===== src/rtl/yin_period_search.sv =====
// YIN lag sweep: walks tau over a difference engine and reports the first lag whose CMND drops
// below threshold. Define YIN_LOCAL_MIN_EN to refine that hit to the following local minimum.
module yin_period_search #(
    parameter int unsigned MAX_TAU   = 40,
    parameter int unsigned MIN_TAU   = 2,
    parameter int unsigned ACC_WIDTH = 39,
    parameter int unsigned THR_WIDTH = 8
) (
    input  logic                 clk,
    input  logic                 reset,
    input  logic                 start,
    input  logic [THR_WIDTH-1:0] threshold,
    input  logic                 diff_ready,
    input  logic [ACC_WIDTH-1:0] diff_value,
    output logic                 diff_reset,
    output logic [5:0]           diff_tau,
    output logic                 busy,
    output logic                 done,
    output logic                 voiced,
    output logic [5:0]           period
);
    localparam int unsigned SumWidth  = ACC_WIDTH + 6;
    localparam int unsigned ProdWidth = SumWidth + THR_WIDTH;
    localparam logic [5:0]  MaxTau    = 6'(MAX_TAU);
    localparam logic [5:0]  MinTau    = 6'(MIN_TAU);

    typedef enum logic [2:0] {StIdle, StIssue, StWait, StEval, StDone} state_t;

    state_t               state;
    logic [5:0]           tau;
    logic [SumWidth-1:0]  sum;
    logic [SumWidth-1:0]  sum_next;
    logic [ACC_WIDTH-1:0] d_cap;
    logic [THR_WIDTH-1:0] thr;
    logic [ProdWidth-1:0] lhs;
    logic [ProdWidth-1:0] rhs;
    logic                 hit;
    logic                 end_sweep;
    logic                 end_voiced;
    logic [5:0]           end_period;
`ifdef YIN_LOCAL_MIN_EN
    logic                 found;
    logic [5:0]           best;
    logic [ACC_WIDTH-1:0] d_best;
    logic                 take_best;
`endif

    // CMND test d*tau/S < thr/2^THR_WIDTH, cross-multiplied so no divider is needed.
    always_comb begin
        sum_next = sum + SumWidth'(d_cap);
        lhs      = (ProdWidth'(d_cap) * ProdWidth'(tau)) << THR_WIDTH;
        rhs      = ProdWidth'(thr) * ProdWidth'(sum_next);
        hit      = (tau >= MinTau) && (sum_next != '0) && (lhs < rhs);
`ifdef YIN_LOCAL_MIN_EN
        if (!found) begin
            take_best  = hit;
            end_sweep  = (tau == MaxTau);
            end_voiced = hit;
            end_period = hit ? tau : 6'd0;
        end else if (d_cap < d_best) begin
            take_best  = 1'b1;
            end_sweep  = (tau == MaxTau);
            end_voiced = 1'b1;
            end_period = tau;
        end else begin
            take_best  = 1'b0;
            end_sweep  = 1'b1;
            end_voiced = 1'b1;
            end_period = best;
        end
`else
        end_sweep  = hit || (tau == MaxTau);
        end_voiced = hit;
        end_period = hit ? tau : 6'd0;
`endif
    end

    always_ff @(posedge clk) begin
        if (reset) begin
            state      <= StIdle;
            tau        <= 6'd1;
            sum        <= '0;
            d_cap      <= '0;
            thr        <= '0;
            diff_reset <= 1'b1;
            diff_tau   <= 6'd0;
            busy       <= 1'b0;
            done       <= 1'b0;
            voiced     <= 1'b0;
            period     <= 6'd0;
`ifdef YIN_LOCAL_MIN_EN
            found      <= 1'b0;
            best       <= 6'd0;
            d_best     <= '0;
`endif
        end else begin
            done <= 1'b0;
            case (state)
                StIdle: begin
                    if (start) begin
                        thr        <= threshold;
                        tau        <= 6'd1;
                        sum        <= '0;
                        diff_tau   <= 6'd1;
                        diff_reset <= 1'b1;
                        busy       <= 1'b1;
                        state      <= StIssue;
`ifdef YIN_LOCAL_MIN_EN
                        found      <= 1'b0;
`endif
                    end
                end
                StIssue: begin
                    diff_reset <= 1'b0;
                    state      <= StWait;
                end
                StWait: begin
                    if (diff_ready) begin
                        d_cap      <= diff_value;
                        diff_reset <= 1'b1;
                        state      <= StEval;
                    end
                end
                StEval: begin
                    sum <= sum_next;
                    if (end_sweep) begin
                        done   <= 1'b1;
                        voiced <= end_voiced;
                        period <= end_period;
                        state  <= StDone;
                    end else begin
                        tau      <= tau + 6'd1;
                        diff_tau <= tau + 6'd1;
                        state    <= StIssue;
                    end
`ifdef YIN_LOCAL_MIN_EN
                    if (take_best) begin
                        found  <= 1'b1;
                        best   <= tau;
                        d_best <= d_cap;
                    end
`endif
                end
                StDone: begin
                    busy  <= 1'b0;
                    state <= StIdle;
                end
                default: state <= StIdle;
            endcase
        end
    end
endmodule


===== config.mk =====
export PLATFORM = ihp-sg13g2
export DESIGN_NAME = yin_period_search
export DESIGN_NICKNAME = d
export VERILOG_FILES = /design/src/rtl/yin_period_search.sv
export SDC_FILE = /design/constraint.sdc
export NUM_CORES = 2
export LEC_CHECK = 0
export BUFFER_PORTS_ARGS = -buffer_cell sg13g2_buf_4
export CAP_MARGIN = 20
export CORE_MARGIN = 22
export CORE_UTILIZATION = 40
export DETAILED_ROUTE_END_ITERATION = 8
export GPL_TIMING_DRIVEN = 0
export PLACE_DENSITY = 0.57
export SETUP_SLACK_MARGIN = 0.4
export SLEW_MARGIN = 20
export SYNTH_ARGS = -nofsm -noshare
export SYNTH_HDL_FRONTEND = slang
export SYNTH_SLANG_ARGS = --single-unit

===== constraint.sdc =====
create_clock -name clk -period 14.3 [get_ports clk]
set_clock_uncertainty 0.1 [all_clocks]
set_input_delay 2.86 -clock clk [delete_from_list [all_inputs] [get_ports clk]]
set_output_delay 2.86 -clock clk [all_outputs]
set_load 0.1 [all_outputs]

Word-level counts from Yosys, hierarchy flattened
Index checks and enable logic that the tools add are counted.
{ "totals": {"reg_bits": 117, "wordCells": 58, "out_inout_bits": 16, "in_bits": 51} }
{ "op_classes": {"magnitude_cmp": 2, "n_mul": 2, "bitwise": 1, "mux": 15, "eq_ne": 8, "n_reduce_logical": 17, "n_addsub": 2} }
{ "ops": {"columns": ["op", "count"], "rows": [
  ["45-bit case mux with 2 select lines", 1],
  ["53-bit less-than comparator", 1],
  ["8-bit by 45-bit multiplier with 53-bit output", 1],
  ["45-bit by 39-bit adder with 45-bit output", 1],
  ["39-bit by 6-bit multiplier with 45-bit output", 1],
  ["45-bit two-way mux", 1],
  ["45-bit nonzero test", 1],
  ["6-bit two-way mux", 3],
  ["3-bit case mux with 4 select lines", 1],
  ["6-bit case mux with 2 select lines", 1],
  ["2-bit AND reduction", 6],
  ["3-bit two-way mux", 3],
  ["6-bit by 1-bit adder with 6-bit output (second input constant)", 1],
  ["3-bit by 2-bit == test with 1-bit output (second input constant)", 2],
  ["6-bit == test (second input constant)", 1],
  ["6-bit by 2-bit greater-or-equal comparator with 1-bit output (second input constant)", 1],
  ["2-bit != test (second input constant)", 3],
  ["3-bit AND reduction", 2],
  ["2-bit nonzero test", 2],
  ["3-bit by 1-bit == test with 1-bit output (second input constant)", 1],
  ["3-bit == test (second input constant)", 1],
  ["3-bit logical NOT", 1],
  ["1-bit two-way mux", 3],
  ["1-bit case mux with 3 select lines", 1],
  ["6 further kinds", 7]
]} }

Logic depth before layout (Yosys ltp)
{ "depth": {"ltp_word": 7, "depth_mapped": 55} }

Worst setup path before layout
OpenSTA, ideal clock, no wires.
{ "synth_timing": {"path_type": "reg-to-reg", "startpoint": "reg sum[0]", "endpoint": "reg period[1]", "setup_ps": 122, "arrival_ps": 5510, "synth_period_minus_slack_ps": 5732, "t_required_ps": 14078, "path_stages_with_launch": 49, "setup_slack_ps": 8568, "cell_sequence": "dfrbpq_1 -> buf_16 -> and2_2 -> buf_8 -> a221oi_1 -> nor4_2 -> or3_1 -> buf_1 -> mux2_1 -> buf_2 -> nand2_1 -> buf_2 -> xnor2_1 -> xnor2_1 -> xnor2_1 -> xnor2_1 -> xnor2_1 -> a221oi_1 -> [... 13 more ...] -> a21oi_2 -> o21ai_1 -> buf_4 -> xor2_1 -> nor2_1 -> a221oi_1 -> a221oi_1 -> o21ai_1 -> a21oi_2 -> o21ai_1 -> a21oi_1 -> o21ai_1 -> buf_4 -> nand3_1 -> buf_4 -> buf_8 -> nor3_2 -> nand2b_1"} }
{ "synth_between": {"elab_chain_cells": 6, "word_cells_on_any_way": 9} }
{ "synth_lines": {"columns": ["element", "line_no", "text"], "rows": [
  ["start: declaration", "31", "logic [SumWidth-1:0] sum;"],
  ["start signal: assignment", "125", "sum <= sum_next;"],
  ["45-bit by 39-bit adder with 45-bit output (*)", "50", "sum_next = sum + SumWidth'(d_cap);"],
  ["8-bit by 45-bit multiplier with 53-bit output / 45-bit nonzero test (equally long branches)", "52, 53", null],
  ["53-bit less-than comparator / 1-bit logical AND (equally long branches)", "53", "hit = (tau >= MinTau) && (sum_next != '0) && (lhs < rhs);"],
  ["1-bit logical AND (*)", "53", null],
  ["1-bit logical OR", "72", "end_sweep = hit || (tau == MaxTau);"],
  ["2-bit AND reduction (no source line)", null, null],
  ["end signal: assignment", "129", "period <= end_period;"],
  ["end: declaration", "20", "output logic [5:0] period"]
]} }
Mark *: on every way between the ends. The rest lies on a longest branch, timed or not.
A chain may end at the register's enable or synchronous reset.

==> flow_summary.ini <==
[timing]
hold_ws_ps = 188
slew_violations = 0
setup_violations = 0
setup_tns_ps = 0
timing.final.ws_setup_ps = 4860
period_share = 0.660
finalCriticalPeriod_ps = 9440
slew_headroom = 0.756
drv_fanout = 1
fmax_mhz = 106
tightest_slew_ps = 612
rsz0062_at_grt = no
hold_viol_final = 0

[place]
port-buffer-count = 65
dp.cells = 7143
post-place-ws_ps = 4780
hpwl_mm = 193
gp_congestion = 0.558
place_area_um2 = 75300

[synth]
yosysTopAreaCell = xnor2_1
netlist_instances = 6687
synth-seq-cells = 112
syn-cell-area_um2 = 71500
synthDominantCellAreaShare = 0.149
synthMostInstantiatedCell = nand2_1
yosysWarnings = 1
synth-simple-area-share = 0.357
yosysSeqAreaShare = 0.0767
ys_top_cells_by_area = xnor2_1, nand2_1, o21ai_1
yosysUniqueCellTypes = 46
synth_compound_area_frac = 0.224
synth_xor_area_frac = 0.198
synth.top_cells.by_count = nand2_1, xnor2_1, o21ai_1, nor2_1, buf_1
ys.flop_type = dfrbpq_1
synth.area.mux_share = 0.0174
avgSynthCellArea_um2 = 10.7
synth_comb_area_leader = simple AND/OR/NAND/NOR gates

[setup_path]
reg2reg_slack_ps = 4860
required_ps = 14310
reg2regPathDepth = 54
path_max_fanout = 8
worstPathArrival_ps = 9450
cp-start-kind = flip-flop
path_class = reg -> reg
cpPeakStageDelay_ps = 480
critPathSlowestCell = buf_1
cp-end-kind = flip-flop
path_common_cell = o21ai_1

[pwr]
cellPowerDensity_nw_per_um2 = 14.8
power_mw = 1.13
comb_power_share = 0.360
power_leakage_nw = 6570
seqPwrFrac = 0.386
vdd_drop_max_mv = 1.29
p_int_mw = 0.735
p_sw_mw = 0.388
power.share.clock = 0.254
swShare = 0.344

[clock_tree]
cts_tree = done
cts.repair.resized = 0
clock-sinks = 112
clockBufferDepth = 2
holdBufCountCts = 0
clock_latency_ps = 230
cts-root-buf = buf_16
cts_buffers = 17
cts_setup_buffers = 0
htreeDepth = 4
path_clk_slew_ps = 30

[floorplan]
die_h_um = 467
die_area_um2 = 218000
rows = 111
taps = 0
io_pins = 67
core_um2 = 177000
start_util = 0.404
die_w_um = 467

[routing]
wl_metal2_mm = 98.1
via_per_inst = 6.59
dr.first_iter.drc_count = 3371
wl_per_cell_um = 31.6
wl_metal4_mm = 18.8
drtPass1Iterations = 5
dr_wl_metal3_mm = 105
drt_wl_total_mm = 226
vias = 47200
remaining_drc_errors = 0
antenna_left = 0

[hold_path]
hold_path.class = reg -> reg
holdPathStages = 2

[global_route]
antenna_found_initial = 6
grt_start_max_net_pins = 17
grt_pass1_wl_mm = 325
grt_pass1_vias = 44000
overflow = 0
grt_usage = 0.130

[flow_run]
drv_cap = 0

[finish]
final_core_util = 0.429
syn_to_final_growth_pct = 6.38
num-fill-cells = 11800
design_area_um2 = 76100
fin_cells = 7162
drive_gt1_frac = 0.0687
nets = 7214

[run_status]
violations = max-fanout violations
outcome = complete, but fails checks
## critical path: cells and delay by family, from the launching register on
family                 cells  cell delay (ps)
buffers and inverters     19             3460
AND/OR/NAND/NOR            9             1330
AO/OA/AOI/OAI             23             3710
XOR/XNOR                   3              500
flip-flops                 1              190
## cells in the final DEF, fill, tap and decap left out, drive strengths merged, types with 20 or more instances in the layout
| master | n |
|---|---|
| and2 | 245 |
| a21o | 158 |
| nand4 | 101 |
| buf | 1216 |
| nand2 | 947 |
| tiehi | 112 |
| nand3b | 28 |
| nor2 | 579 |
| or4 | 20 |
| and4 | 23 |
| nand3 | 241 |
| o21ai | 614 |
| nor2b | 93 |
| mux2 | 68 |
| nor4 | 91 |
| dfrbpq | 112 |
| or2 | 181 |
| or3 | 50 |
| inv | 147 |
| a21oi | 474 |
| nand2b | 144 |
| xor2 | 244 |
| a221oi | 143 |
| a22oi | 179 |
| xnor2 | 733 |
| and3 | 56 |
| nor3 | 162 |
## cells by family after synthesis
family          after synthesis
other cells                   1
buf+inv                    1000
mux                          68
xor+xnor                    977
simple gates               2961
compound gates             1568
flops                       112
## power by group through the flow
stage	sequential, mW	combinational, mW	clock [mW]
2_1_floorplan	0.442	0.234	0
3_3_place_gp	0.440	0.369	0
3_5_place_dp	0.440	0.399	0
4_1_cts	0.436	0.401	0.282
5_1_grt	0.436	0.437	0.294
6_report	0.436	0.407	0.287
## path summary, 6_finish.rpt
path	startpoint	end
min	busy$_SDFFE_PP0P_	busy$_SDFFE_PP0P_
max reg2reg	diff_tau[3]$_SDFFE_PP0P_	period[1]$_SDFFE_PP0P_
max	diff_tau[3]$_SDFFE_PP0P_	period[1]$_SDFFE_PP0P_
min reg2reg	busy$_SDFFE_PP0P_	busy$_SDFFE_PP0P_
## per-layer routing
metal	share of wire	track usage	vias to the layer above
Metal1	-	-	23300
Metal2	0.43	0.283	21700
Metal3	0.46	0.224	2055
Metal4	0.083	0.0141	144
Metal5	0.018	0.00586	-
## state kept, by name, summed over array words and instances (netlist names)
name        flops
sum            45
d_cap          39
thr             8
diff_tau        6
period          6
state           3
busy            1
diff_reset      1
done            1
tau             1
voiced          1
## area by class of cell
type                            count  area, um^2  area share
Multi-Input combinational cell   5574       57000       0.749
Buffer                            853        8260       0.109
Sequential cell                   112        5490      0.0721
Timing Repair Buffer              346        2980      0.0392
Tie cell                          112         813      0.0107
Inverter                          147         811      0.0107
Clock buffer                       17         771      0.0101
Antenna cell                        1        5.44   0.0000715
(Power assumes the default switching activity.)
